[src/rtl/mips_fetch_pkg.sv]
// Shared fetch-stage constants and the fetch FSM state type, also used by the
// decode stage and the hazard unit.
package mips_fetch_pkg;

    localparam int              PC_W     = 6;
    localparam int              INSTR_W  = 16;
    localparam logic [5:0]      RESET_PC = 6'd0;
    localparam logic [15:0]     NOP      = 16'h0000;
    localparam logic [3:0]      HALT_OPC = 4'hF;

    typedef enum logic {
        FS_RUN    = 1'b0,
        FS_HALTED = 1'b1
    } fetch_state_t;

endpackage

[src/rtl/pc_next_sel.sv]
// Combinational next-state select for the fetch stage: chooses the next PC,
// IF/ID contents and FSM state from redirect, stall and the current state.
module pc_next_sel
    import mips_fetch_pkg::*;
#(
    parameter int                 PC_W     = mips_fetch_pkg::PC_W,
    parameter int                 INSTR_W  = mips_fetch_pkg::INSTR_W,
    parameter logic [INSTR_W-1:0] NOP      = mips_fetch_pkg::NOP,
    parameter logic [3:0]         HALT_OPC = mips_fetch_pkg::HALT_OPC
) (
    input  logic [PC_W-1:0]    i_pc,
    input  fetch_state_t       i_state,
    input  logic [INSTR_W-1:0] i_instr,
    input  logic               i_stall,
    input  logic               i_branch_taken,
    input  logic [PC_W-1:0]    i_branch_target,
    input  logic               i_jump,
    input  logic [PC_W-1:0]    i_jump_target,
    input  logic [INSTR_W-1:0] i_ifid_instr,
    input  logic [PC_W-1:0]    i_ifid_pc1,
    input  logic               i_ifid_valid,
    output logic [PC_W-1:0]    o_pc_next,
    output logic [INSTR_W-1:0] o_ifid_instr_next,
    output logic [PC_W-1:0]    o_ifid_pc1_next,
    output logic               o_ifid_valid_next,
    output fetch_state_t       o_state_next
);

    logic [PC_W-1:0] w_pc_inc;
    logic            w_is_halt;

    // Modulo 2^PC_W increment; wrap from the top address is intentional.
    assign w_pc_inc  = i_pc + PC_W'(1);
    assign w_is_halt = (i_instr[INSTR_W-1 -: 4] == HALT_OPC);

    always_comb begin
        o_pc_next         = i_pc;
        o_ifid_instr_next = i_ifid_instr;
        o_ifid_pc1_next   = i_ifid_pc1;
        o_ifid_valid_next = i_ifid_valid;
        o_state_next      = i_state;

        // Branch comes from the older instruction, so it wins over a jump.
        if (i_branch_taken || i_jump) begin
            o_pc_next         = i_branch_taken ? i_branch_target : i_jump_target;
            o_ifid_instr_next = NOP;
            o_ifid_pc1_next   = '0;
            o_ifid_valid_next = 1'b0;
            o_state_next      = FS_RUN;
        end else if (!i_stall) begin
            case (i_state)
                FS_RUN: begin
                    o_ifid_instr_next = i_instr;
                    o_ifid_pc1_next   = w_pc_inc;
                    o_ifid_valid_next = 1'b1;
                    if (w_is_halt) begin
                        o_state_next = FS_HALTED;
                    end else begin
                        o_pc_next = w_pc_inc;
                    end
                end
                FS_HALTED: begin
                    o_ifid_instr_next = NOP;
                    o_ifid_pc1_next   = '0;
                    o_ifid_valid_next = 1'b0;
                end
                default: begin
                    o_state_next = FS_RUN;
                end
            endcase
        end
    end

endmodule

[src/rtl/fetch_unit.sv]
// Instruction-fetch stage: owns the PC, drives the instruction memory address
// and captures the returned instruction into the IF/ID pipeline register.
module fetch_unit
    import mips_fetch_pkg::*;
#(
    parameter int                 PC_W     = mips_fetch_pkg::PC_W,
    parameter int                 INSTR_W  = mips_fetch_pkg::INSTR_W,
    parameter logic [PC_W-1:0]    RESET_PC = mips_fetch_pkg::RESET_PC,
    parameter logic [INSTR_W-1:0] NOP      = mips_fetch_pkg::NOP,
    parameter logic [3:0]         HALT_OPC = mips_fetch_pkg::HALT_OPC
) (
    input  logic               CLK,
    input  logic               RST,
    output logic [PC_W-1:0]    PCI,
    input  logic [INSTR_W-1:0] INSTR,
    input  logic               STALL,
    input  logic               BRANCH_TAKEN,
    input  logic [PC_W-1:0]    BRANCH_TARGET,
    input  logic               JUMP,
    input  logic [PC_W-1:0]    JUMP_TARGET,
    output logic [INSTR_W-1:0] IFID_INSTR,
    output logic [PC_W-1:0]    IFID_PC1,
    output logic               IFID_VALID,
    output logic               HALTED
);

    logic [PC_W-1:0]    r_pc;
    logic [INSTR_W-1:0] r_ifid_instr;
    logic [PC_W-1:0]    r_ifid_pc1;
    logic               r_ifid_valid;
    fetch_state_t       r_state;
    logic               r_halted;

    logic [PC_W-1:0]    w_pc_next;
    logic [INSTR_W-1:0] w_ifid_instr_next;
    logic [PC_W-1:0]    w_ifid_pc1_next;
    logic               w_ifid_valid_next;
    fetch_state_t       w_state_next;

    pc_next_sel #(
        .PC_W     (PC_W),
        .INSTR_W  (INSTR_W),
        .NOP      (NOP),
        .HALT_OPC (HALT_OPC)
    ) u_pc_next_sel (
        .i_pc              (r_pc),
        .i_state           (r_state),
        .i_instr           (INSTR),
        .i_stall           (STALL),
        .i_branch_taken    (BRANCH_TAKEN),
        .i_branch_target   (BRANCH_TARGET),
        .i_jump            (JUMP),
        .i_jump_target     (JUMP_TARGET),
        .i_ifid_instr      (r_ifid_instr),
        .i_ifid_pc1        (r_ifid_pc1),
        .i_ifid_valid      (r_ifid_valid),
        .o_pc_next         (w_pc_next),
        .o_ifid_instr_next (w_ifid_instr_next),
        .o_ifid_pc1_next   (w_ifid_pc1_next),
        .o_ifid_valid_next (w_ifid_valid_next),
        .o_state_next      (w_state_next)
    );

    always_ff @(posedge CLK) begin
        if (RST) begin
            r_pc         <= RESET_PC;
            r_ifid_instr <= NOP;
            r_ifid_pc1   <= '0;
            r_ifid_valid <= 1'b0;
            r_state      <= FS_RUN;
            r_halted     <= 1'b0;
        end else begin
            r_pc         <= w_pc_next;
            r_ifid_instr <= w_ifid_instr_next;
            r_ifid_pc1   <= w_ifid_pc1_next;
            r_ifid_valid <= w_ifid_valid_next;
            r_state      <= w_state_next;
            // Registered copy of the state decode keeps HALTED glitch-free.
            r_halted     <= (w_state_next == FS_HALTED);
        end
    end

    assign PCI        = r_pc;
    assign IFID_INSTR = r_ifid_instr;
    assign IFID_PC1   = r_ifid_pc1;
    assign IFID_VALID = r_ifid_valid;
    assign HALTED     = r_halted;

endmodule

[config.mk]
export PLATFORM = asap7
export DESIGN_NAME = fetch_unit
export DESIGN_NICKNAME = d
export VERILOG_FILES = /design/src/rtl/mips_fetch_pkg.sv /design/src/rtl/pc_next_sel.sv /design/src/rtl/fetch_unit.sv
export SDC_FILE = /design/constraint.sdc
export NUM_CORES = 1
export LEC_CHECK = 0
export BUFFER_PORTS_ARGS = -buffer_cell BUFx2_ASAP7_75t_R
export CORE_MARGIN = 0.5
export CORE_UTILIZATION = 45
export CORNER = TC
export DETAILED_ROUTE_END_ITERATION = 10
export GPL_ROUTABILITY_DRIVEN = 0
export GPL_TIMING_DRIVEN = 0
export PLACE_DENSITY = 0.79
export SLEW_MARGIN = 5
export SYNTH_ARGS = -nofsm -noshare
export SYNTH_HDL_FRONTEND = slang
export SYNTH_SLANG_ARGS = --single-unit
[constraint.sdc]
# times in ps, capacitances in fF
create_clock -name CLK -period 180 [get_ports CLK]
set_input_delay 18 -clock CLK [delete_from_list [all_inputs] [get_ports CLK]]
set_output_delay 18 -clock CLK [all_outputs]
set_load 1 [all_outputs]
After elaboration in Yosys (flattened, before gate mapping)
Cells that the tools add are included.
Widths: inputs -> output; s select.
{ "op_classes": {"add_sub_neg": 1, "n_eq_ne": 4, "mux": 10, "n_bitwise": 1, "reduce_logical": 3} }
{ "op_table": {"columns": ["operator", "count"], "rows": [
  ["$pmux 16 s2", 1],
  ["$mux 6", 5],
  ["$pmux 6 s2", 1],
  ["$add 6x1->6 const B", 1],
  ["$eq 4x4->1 const B", 1],
  ["$ne 2x1->1 const B", 2],
  ["$reduce_and 3->1", 1],
  ["$mux 1", 2],
  ["$ne 2x2->1 const B", 1],
  ["$pmux 1 s2", 1],
  ["$reduce_or 2->1", 1],
  ["$logic_or 1x1->1", 1],
  ["$not 1->1", 1]
]} }
{ "word_totals": {"register_bits": 30} }

Longest topological paths before layout
Gate-level depths: netlist of run 1.
{ "depth": {"depth_word": 5, "mapped_depth": 5, "ltp_nobuf": 4} }

Modules after synthesis
A second synthesis of run 1 with hierarchy kept.
{ "hier_totals": {"cells_unflattened": 207, "hier_area_um2": 24.961} }
{ "by_module_without_submodules": {"columns": ["module", "n_inst", "cells_each", "area_each_um2", "seq_area_each_um2"], "rows": [
  ["fetch_unit", 1, 94, 13.312, 8.748],
  ["pc_next_sel", 1, 113, 11.649, 0.000]
]} }

Least setup slack after synthesis of run 1
Ideal clock, no wire load.
{ "synth_timing": {"kind": "reg-to-reg", "start": "register r_pc[1], in the netlist PCI[1]", "end": "register r_pc[5], in the netlist PCI[5]", "t_arrival_ps": 200.4, "required_ps": 173.2, "setup_slack_ps": -27.2, "path_stages_with_launch": 5, "n_path_buf": 0, "period_less_slack_ps": 207.2, "path_cell_list": "DFFHQNx1 OR5x1 XNOR2x1 OA21x2 OA211x2"} }
{ "synth_via": {"elab_chain_len": 5} }
{ "synth_lines": {"columns": ["element", "line", "rtl"], "rows": [
  ["start, declared", "fetch_unit.sv:27", "logic [PC_W-1:0] r_pc;"],
  ["start signal, assigned", "fetch_unit.sv:73", "r_pc <= w_pc_next;"],
  ["$add 6x1->6", "pc_next_sel.sv:33", "assign w_pc_inc = i_pc + PC_W'(1);"],
  ["$mux 6", "pc_next_sel.sv:56", "if (w_is_halt) begin"],
  ["$mux 6", "pc_next_sel.sv:51", "case (i_state)"],
  ["$mux 6", "pc_next_sel.sv:50", "end else if (!i_stall) begin"],
  ["$mux 6", "pc_next_sel.sv:44", "if (i_branch_taken || i_jump) begin"]
]} }
Every way passes these cells. The select of a mux whose other input is x is not followed.
A chain may end at the register's enable or synchronous reset.

Final worst setup path of run 1
{ "layout_timing": {"start": "register r_pc[0], in the netlist PCI[0]", "end": "register r_pc[2], in the netlist PCI[2]"} }
The elaborated chain is that of the path after synthesis.

==> results of run 1 <==
-- cell families after synthesis --
logic type / after synthesis
and+or+nand+nor: 47
AOI/OAI and AO/OA: 44
buffers and inverters: 42
DFF: 30
xor gates and xnor gates: 5
-- power by group through the flow --
stage	combinational, mW	clock, mW	sequential (mW)
4_1_cts	0.0768	0.140	0.208
5_1_grt	0.0856	0.147	0.209
6_report	0.0817	0.139	0.208
3_3_place_gp	0.0678	0	0.217
3_5_place_dp	0.0679	0	0.217
2_1_floorplan	0.0456	0	0.216
-- repair_timing --
| item | CTS | global route |
|---|---|---|
| pin swaps | 5 | 9 |
| gates resized for setup | 9 | 6 |
| hold buffers | 1 | 6 |
| setup buffers | 10 | 3 |
| endpoints found under the setup margin | 27 | 31 |
| hold endpoints to repair | 1 | 6 |
-- layer usage --
metal  vias up  share of wire [%]
M1         717                  -
M2         804                 42
M3          85                 44
M4          37                8.0
M5           0                6.0
M6           0                  0
M7           -                  0
-- sequential cells by signal, indices dropped and copies added (netlist names) --
name / count
IFID_VALID: 1
IFID_INSTR: 16
IFID_PC1: 6
PCI: 6
HALTED: 1
-- critical path: stages (launching register included) --
cell,delay (ps)
DFFHQNx2,74
BUFx3,27
OR2x2,25
XNOR2x2,31
OA21x2,21
OA211x2,24
-- layout make-up --
class,count,area share (%)
Multi-Input combinational cell,96,35.23
Inverter,34,5.192
Timing Repair Buffer,80,20.38
Clock buffer,7,2.572
Tap cell,50,4.852
Sequential cell,30,29.16
Buffer,8,2.620
-- metrics by stage --
| step | power, mW | instances | setup slack [ps] | TNS [ps] | hold WS (ps) |
|---|---|---|---|---|---|
| 2_1_floorplan | 0.2619 | 168 | -25.94 | -115.5 | 16.11 |
| 3_3_place_gp | 0.2849 | 278 | -36.03 | -227.3 | 40.47 |
| 3_5_place_dp | 0.2850 | 278 | -36.64 | -223.2 | 41.40 |
| 4_1_cts | 0.4251 | 296 | -29.18 | -199.5 | 0.2640 |
| 5_1_grt | 0.4409 | 305 | -34.00 | -281.5 | 0.02885 |
| 6_report | 0.4287 | 305 | -30.50 | -219.7 | 0.3333 |
-- cells in the mapped netlist (all sizes together) --
cell type | n | area share, %
AND3 | 1 | 0.41
OA211 | 5 | 2.7
AO21 | 5 | 2.0
DFFHQN | 30 | 41
BUF | 8 | 3.0
NAND2 | 5 | 2.0
OR2 | 1 | 0.41
OR3 | 4 | 1.7
OR4 | 1 | 0.48
NOR2 | 1 | 0.68
OAI21 | 1 | 0.54
OR5 | 1 | 0.54
AOI211 | 1 | 0.81
XNOR2 | 4 | 3.2
XOR2 | 1 | 0.75
AOI221 | 1 | 0.95
INV | 34 | 7.0
AND2 | 32 | 13
AND4 | 1 | 0.48
OA31 | 1 | 1.0
OA21 | 5 | 2.4
AOI21 | 2 | 1.1
AO22 | 23 | 14
-- worst paths after layout --
check	slack, ps	depth (start not counted)	to
setup reg to reg	-31	5	PCI[2]$_SDFFE_PP0P_
hold reg to reg	80	3	IFID_VALID$_SDFFE_PP0N_
hold / removal	0.3	3	PCI[1]$_SDFFE_PP0P_
setup / recovery	-31	5	PCI[2]$_SDFFE_PP0P_
==> metrics.md, run 1 <==
| Metric | Value |
|---|---|
| First-pass GRT wire length | `~640 um` |
| Crit. Startpoint | `PCI[0]$_SDFFE_PP0P_` |
| Antenna Cells | `0` |
| Most common cell after layout, fill and taps aside | `BUFx2` |
| Worst Path Required | `about 220 ps` |
| Pwr per Cell Area | `roughly 14000 nW/um^2` |
| Finished Core Util | `about 65%` |
| Startpoint Class | `flop` |
| Busiest grt layer | `M2` |
| RSZ-0062 raised after global routing | `yes` |
| DRC viols | `0` |
| M4 usage | `around 3.3%` |
| Final hold viol count | `0` |
| Largest family of logic cells by synthesized area | `compound AO/OA/AOI/OAI gates` |
| Die Wd | `7.908 um` |
| Router iterations before antenna repair | `2` |
| Via count | `between 1500 and 2000` |
| Port-buffer cells | `60` |
| Post-Route WL | `around 390 um` |
| Post-synthesis compound-gate area fraction | `approximately a quarter` |
| Highest Clock Rate | `4.751 GHz` |
| Filler instances | `266` |
| Final period util | `116.9%` |
| Number of max-slew violations in the final report | `0` |
| Worst VDD drop | `roughly 3200 uV` |
| DRT antenna net count | `0` |
| Syn_nets | `201` |
| Vias in the first global route | `between 1500 and 2000` |
| Largest net degree at the start of global routing | `11` |
| Share of power burned in registers | `between 40% and 50%` |
| Clock power share | `about 32%` |
| Area share of and/or/nand/nor cells after synthesis | `between 10% and 20%` |
| Setup CP Type | `reg2reg` |
| Grt M3 use | `between 10% and 20%` |
| Drt via density | `~5.4` |
| Slew HR | `a little over four fifths` |
| Synth unique cells | `28` |
| Failing checks | `negative setup slack` |
| Post-DP Area | `27.31 sq um` |
| CP max FO | `6` |
| Total grt overflow | `0` |
| Wl on M2 | `approximately 160 um` |
| MaxCap Viol Count | `0` |
| Hold Path Origin | `RST` |
| M3 WL | `about 170 um` |
| Tightest Hold Check Type | `in2reg` |
| Final net count | `around 290` |
| Skew final | `approximately 4.1 ps` |
| Clock slew at reported path FFs | `between 20 and 30 ps` |
| Syn Inst Count | `~170` |
| Die height | `~7.9 um` |
| Root Buffer Master | `BUFx2` |
| Share of cells above drive strength 1 | `58.43%` |
| Drt wl/cell | `1.266 um` |
| Tightest Pin Transition | `52.01 ps` |
| Post-route cell area | `about 30 sq um` |
| Sw power | `about 0.10 mW` |
| CTS Buf Count | `5` |
| GRT M2 Usage | `approximately a fifth` |
| DIE AREA | `~63 sq um` |
| Syn-to-layout area delta | `39.92%` |
| Largest buffer count on any clock path | `2` |
| Crit path time final | `roughly 210 ps` |
| Critical Path End Type | `flop` |
| Reg-to-reg critical path startpoint | `PCI[0]$_SDFFE_PP0P_` |
| Setup violations, final | `13` |
| Internal power | `roughly 0.33 mW` |
| Synthesized area | `21.48 sq um` |
| # IOs | `63` |
| CP Data Arrival Time | `250 ps` |
| CTS tree | `built` |
| Switching portion of total power | `around a quarter` |
| Status | `complete, but fails checks` |
| Clock sinks | `30` |
| Dpl hpwl | `between 200 and 300 um` |
| Area of the multi-input gates | `between 10 and 15 sq um` |
| Mean Syn Cell Area | `~0.13 sq um` |
| Floorplan row count | `25` |
| Comb power frac | `19.0%` |
| Core area | `between 40 and 50 sq um` |
| Xor/xnor cell area share of the yosys netlist | `roughly 4%` |
| Post-synthesis adder-cell area fraction | `0%` |
| Yosys reg bits | `30` |
| Leak pwr | `about 28 nW` |
| Final worst slack | `-30.50 ps` |
| Initial DRC count | `32` |
| Initial Util | `around 46%` |
| M4 wire length | `about 31 um` |
| Tot GR Track Use | `slightly above 8%` |
| FF+latch area | `~9 sq um` |
| Clock latency on the worst-skew pair | `49 ps` |
| Most frequent cells in the layout | `73 x BUFx2, 32 x AND2x2, 29 x DFFHQNx1, 29 x INVx1, 23 x AO22x1` |
| Register area share after synthesis | `approximately 41%` |
| Number of synthesis warnings | `1` |
| H-tree levels | `2` |
(Power assumes the default switching activity.)
==> run 2: changes to the inputs <==
Settings changed: RECOVER_POWER set to 50, SLEW_MARGIN 5 to not set.
==> run 2 against run 1 <==
  * The flow still finishes with violations (negative setup slack)
  * Register-to-register slack barely moved
  * Clock skew stayed put
  * Critical path depth is the same
  * Worst hold slack did not move
  * First-iteration DRC count is the same
  * Critical path type unchanged
  * Flip-flop and latch count stayed put
  * Routed wire length unchanged
  * Combinational power hardly changed
  * Via count stayed put
  * Clock power barely moved
==> metrics.md, run 2 (synthesized netlist as in run 1, its figures left out) <==
| Metric | Value |
|---|---|
| FF+latch area | `between 8 and 9 sq um` |
| Crit path time final | `roughly 210 ps` |
| Post-Route WL | `~390 um` |
| Final period util | `116.9%` |
| MaxCap Viol Count | `0` |
| Busiest grt layer | `M2` |
| Failing checks | `negative setup slack` |
| Share of cells above drive strength 1 | `58.04%` |
| Via count | `around 1600` |
| Drt wl/cell | `~1.3 um` |
| DRC viols | `0` |
| H-tree levels | `2` |
| Inst Count DP | `between 200 and 300` |
| Root Buffer Master | `BUFx2` |
| Core area | `roughly 46 sq um` |
| Die Wd | `about 7.9 um` |
| CP max FO | `6` |
| Tightest Hold Check Type | `in2reg` |
| Max reg flops | `16` |
| CP Data Arrival Time | `roughly 250 ps` |
| Startpoint Class | `flop` |
| Filler instances | `approximately 270` |
| RSZ-0062 raised after global routing | `yes` |
| Drt via density | `between 5 and 6` |
| Post-route cell area | `around 30 sq um` |
| Vias in the first global route | `roughly 1600` |
| Leak pwr | `27.94 nW` |
| Worst VDD drop | `3231 uV` |
| Port-buffer cells | `60` |
| Setup violations, final | `14` |
| Initial DRC count | `32` |
| Router iterations before antenna repair | `2` |
| Status | `complete, but fails checks` |
| Total grt overflow | `0` |
| # IOs | `between 60 and 70` |
| Number of max-slew violations in the final report | `0` |
| DIE AREA | `62.54 sq um` |
| GRT M2 Usage | `19.19%` |
| Clock slew at reported path FFs | `26 ps` |
| Critical Path End Type | `flop` |
| Initial Util | `a little under half` |
| CTS Buf Count | `5` |
| Floorplan row count | `25` |
| Tightest Pin Transition | `52.01 ps` |
| Syn-to-layout area delta | `39.85%` |
| Final worst slack | `-30.50 ps` |
| Post-DP Area | `27.31 sq um` |
| Grt M3 use | `between 10 and 15%` |
| CTS tree | `built` |
| Setup CP Type | `reg2reg` |
| Non-Filler Instances | `just over 300` |
| Largest buffer count on any clock path | `2` |
| Clock sinks | `30` |
| Post-Route Setup TNS | `-232.5 ps` |
| Worst Path Required | `roughly 220 ps` |
| Slew HR | `a little over four fifths` |
| DRT antenna net count | `0` |
| Die height | `between 7 and 8 um` |
| Clock latency on the worst-skew pair | `approximately 49 ps` |
| Antenna Cells | `0` |
| Highest Clock Rate | `around 4.8 GHz` |
| First-pass GRT wire length | `between 600 and 700 um` |
| Final hold viol count | `0` |
| Dpl hpwl | `between 200 and 300 um` |
| M4 usage | `around 3.3%` |
| Most common cell after layout, fill and taps aside | `BUFx2` |
| Largest net degree at the start of global routing | `11` |
| Tot GR Track Use | `under 10%` |
| Pwr per Cell Area | `approximately 14000 nW/um^2` |
| Most frequent cells in the layout | `73 x BUFx2, 32 x AND2x2, 30 x INVx1, 29 x DFFHQNx1, 23 x AO22x1` |
| Area of the multi-input gates | `between 10 and 15 sq um` |
| Final net count | `between 200 and 300` |
| Skew final | `approximately 4.1 ps` |
[run 2: layout make-up]
| cell class | instances | area share [%] |
|---|---|---|
| inverters | 34 | 5.146 |
| repair buffers | 80 | 20.39 |
| multi-input cells | 96 | 35.24 |
| flip-flops and latches | 30 | 29.17 |
| plain buffers | 8 | 2.621 |
| well taps | 50 | 4.854 |
| clock buffers | 7 | 2.573 |
[run 2: repair_timing]
item | 4_1_cts | 5_1_grt
pin swaps | 5 | 9
setup buffers | 10 | 3
hold endpoints to repair | 1 | 6
setup endpoints to repair | 27 | 31
gates resized for setup | 9 | 6
hold buffers | 1 | 6
[run 2: where the power goes]
group | switching [mW] | internal [mW] | leakage [nW]
clock network | 0.0642 | 0.0746 | 0.955
logic | 0.0329 | 0.0487 | 20.3
registers | 0.00483 | 0.203 | 6.69
total | 0.102 | 0.327 | 27.9
[run 2: stage by stage]
stage / power [mW] / hold slack, ps / setup WS, ps / utilization, %
3_3_place_gp: 0.2849 / 40.47 / -36.03 / 58.99
6_report: 0.4287 / 0.3333 / -30.50 / 64.88
3_5_place_dp: 0.2850 / 41.40 / -36.64 / 58.99
4_1_cts: 0.4251 / 0.2640 / -29.18 / 63.09
2_1_floorplan: 0.2619 / 16.11 / -25.94 / -
5_1_grt: 0.4409 / 0.02885 / -34.00 / 64.88
[run 2: final timing paths]
path / from / end / slack [ps] / depth (start not counted)
max reg2reg: PCI[0]$_SDFFE_PP0P_ / PCI[2]$_SDFFE_PP0P_ / -31 / 5
min: RST / PCI[1]$_SDFFE_PP0P_ / 0.3 / 3
min reg2reg: IFID_VALID$_SDFFE_PP0N_ / IFID_VALID$_SDFFE_PP0N_ / 80 / 3
max: PCI[0]$_SDFFE_PP0P_ / PCI[2]$_SDFFE_PP0P_ / -31 / 5
[run 2: worst max-delay path, cell delays in order, from the launching register on]
cell	delay, ps
DFFHQNx2	74
BUFx3	27
OR2x2	25
XNOR2x2	31
OA21x2	21
OA211x2	24
[run 2: routing by layer]
| metal | routed length (um) | vias up | share of wire (%) |
|---|---|---|---|
| M7 | 0 | - | 0 |
| M6 | 0 | 0 | 0 |
| M5 | 23 | 0 | 6.0 |
| M4 | 31 | 37 | 8.0 |
| M3 | 170 | 85 | 44 |
| M2 | 161 | 804 | 42 |
| M1 | - | 717 | - |
==> run 3: changes to the inputs <==
Settings changed: CELL_PAD_IN_SITES_DETAIL_PLACEMENT set to 0, CELL_PAD_IN_SITES_GLOBAL_PLACEMENT set to 1, CORE_UTILIZATION 45 to 38, PLACE_DENSITY 0.79 to 0.83, SETUP_SLACK_MARGIN set to 10.0.
Clock period 180 ps to 194 ps, I/O delays scaled along.
==> run 3 against run 2 <==
  * The flow still finishes with violations (negative setup slack)
  * Global-route usage down 1.1 points
  * Routed wire length up 4.4%
  * Final cell count down 0.33%
  * Non-clock buffer count down 6
  * Register-to-register slack better by 15 ps
  * Flip-flop and latch count unchanged
  * Worst hold slack better by 2.8 ps
  * Worst setup slack better by 15 ps
  * Largest cell class unchanged
==> metrics.md, run 3 (synthesized netlist as in run 1, its figures left out) <==
| Metric | Value |
|---|---|
| Port-buffer cells | `60` |
| Startpoint Class | `flop` |
| Post-DP Area | `27.43 sq um` |
| Crit path time final | `between 200 and 250 ps` |
| Core area | `54.33 sq um` |
| DIE AREA | `approximately 73 sq um` |
| Vias in the first global route | `between 1500 and 2000` |
| Clock slew at reported path FFs | `approximately 29 ps` |
| CTS tree | `built` |
| H-tree levels | `2` |
| Largest net degree at the start of global routing | `11` |
| Floorplan row count | `27` |
| Most frequent cells in the layout | `70 x BUFx2, 32 x AND2x2, 30 x INVx1, 28 x DFFHQNx1, 23 x AO22x1` |
| CP Data Arrival Time | `around 260 ps` |
| Root Buffer Master | `BUFx2` |
| Post-Route WL | `a little over 400 um` |
| Cells on worst reg2reg path | `4` |
| Antenna Cells | `0` |
| Router iterations before antenna repair | `3` |
| Tightest Pin Transition | `45.08 ps` |
| Number of max-slew violations in the final report | `0` |
| DRC viols | `0` |
| Most common cell after layout, fill and taps aside | `BUFx2` |
| Status | `complete, but fails checks` |
| Final period util | `108.2%` |
| Initial Util | `39.53%` |
| # IOs | `63` |
| Drt wl/cell | `between 1 and 1.5 um` |
| Max reg flops | `16` |
| DRT antenna net count | `0` |
| Final hold viol count | `0` |
| Initial DRC count | `16` |
| Worst VDD drop | `~3800 uV` |
| Setup violations, final | `10` |
| Clock latency on the worst-skew pair | `between 40 and 50 ps` |
| Clock sinks | `30` |
| Worst Path Required | `about 240 ps` |
| Die height | `between 8 and 9 um` |
| Setup CP Type | `reg2reg` |
| Slew HR | `around 86%` |
| Post-route cell area | `29.61 sq um` |
| Tot GR Track Use | `7.228%` |
| Via count | `between 1500 and 2000` |
| Total grt overflow | `0` |
| Largest buffer count on any clock path | `2` |
| Critical Path End Type | `flop` |
| Pwr per Cell Area | `13210 nW/um^2` |
| RSZ-0062 raised after global routing | `yes` |
| Final net count | `roughly 280` |
| Total power | `0.3912 mW` |
| CTS Buf Count | `5` |
| Share of cells above drive strength 1 | `a little under three fifths` |
| Dpl hpwl | `299.6 um` |
| Highest Clock Rate | `~4.8 GHz` |
| FF+latch area | `roughly 8.8 sq um` |
| Syn-to-layout area delta | `37.88%` |
| Leak pwr | `between 20 and 30 nW` |
| Area of the multi-input gates | `about 11 sq um` |
| Failing checks | `negative setup slack` |
| CP max FO | `5` |
| Worst hold path depth | `3` |
| MaxCap Viol Count | `0` |
| First-pass GRT wire length | `roughly 640 um` |
| Filler instances | `approximately 320` |
| Tightest Hold Check Type | `in2reg` |
| Drt via density | `5.451` |
| Skew final | `roughly 4.6 ps` |
| Final worst slack | `-15.95 ps` |
| Die Wd | `~8.5 um` |
| Post-Route Setup TNS | `-86.85 ps` |
## run 3: changes by cell type in the layout (fill, tap and decap cells not counted), sizes merged
cell	before	now
BUF	95	90
## run 3: area by class of cell
cell class / count / area share (%)
sequential: 30 / 29.64
tap: 54 / 5.318
inverter: 34 / 5.268
multi-input combinational: 96 / 35.75
clock buffer: 8 / 2.560
timing repair buffer: 74 / 18.91
buffer: 8 / 2.560
## run 3: path summary, 6_finish.rpt
kind / startpoint / endpoint / slack, ps
worst min register to register: HALTED$_SDFFE_PP0N_ / IFID_PC1[5]$_SDFFE_PP0N_ / 79
worst min-delay path: INSTR[1] / IFID_INSTR[1]$_SDFFE_PP0N_ / 3
worst max register to register: PCI[2]$_SDFFE_PP0P_ / PCI[5]$_SDFFE_PP0P_ / -16
worst max-delay path: PCI[2]$_SDFFE_PP0P_ / PCI[5]$_SDFFE_PP0P_ / -16
## run 3: power by group
group	internal (mW)	total, mW	switching, mW
clock	0.0620	0.124	0.0619
combinational	0.0436	0.0744	0.0308
sequential	0.189	0.193	0.00411
## run 3: through the flow
step	util (%)	std cells	hold WS, ps	worst slack, ps
2_1_floorplan	-	168	17.51	-11.94
3_3_place_gp	50.48	282	42.71	-22.20
3_5_place_dp	50.48	282	42.67	-21.26
4_1_cts	53.17	297	1.771	-18.23
5_1_grt	54.51	304	0.006793	-20.11
6_report	54.51	304	3.086	-15.95
## run 3: worst max-delay path, stage by stage (launching register included)
cell      delay, ps
DFFHQNx1         70
OR5x1            57
XNOR2x1          25
OA21x2           25
OA211x2          30
## run 3: metal layers
metal | vias to the layer above | routed length (um) | GRT usage, %
M3 | 88 | 179 | 13.76
M4 | 38 | 37 | 3.228
M5 | 0 | 18 | 2.434
M2 | 825 | 167 | 15.80
M1 | 706 | - | -
M7 | - | 0 | 0
M6 | 0 | 0 | 0
## run 3: timing repair
| action | CTS | global route |
|---|---|---|
| setup endpoints to repair | 27 | 23 |
| setup buffers | 5 | 5 |
| pin swaps | 5 | 11 |
| hold endpoints to repair | 1 | 2 |
| hold buffers | 2 | 2 |
| resized for setup | 8 | 8 |
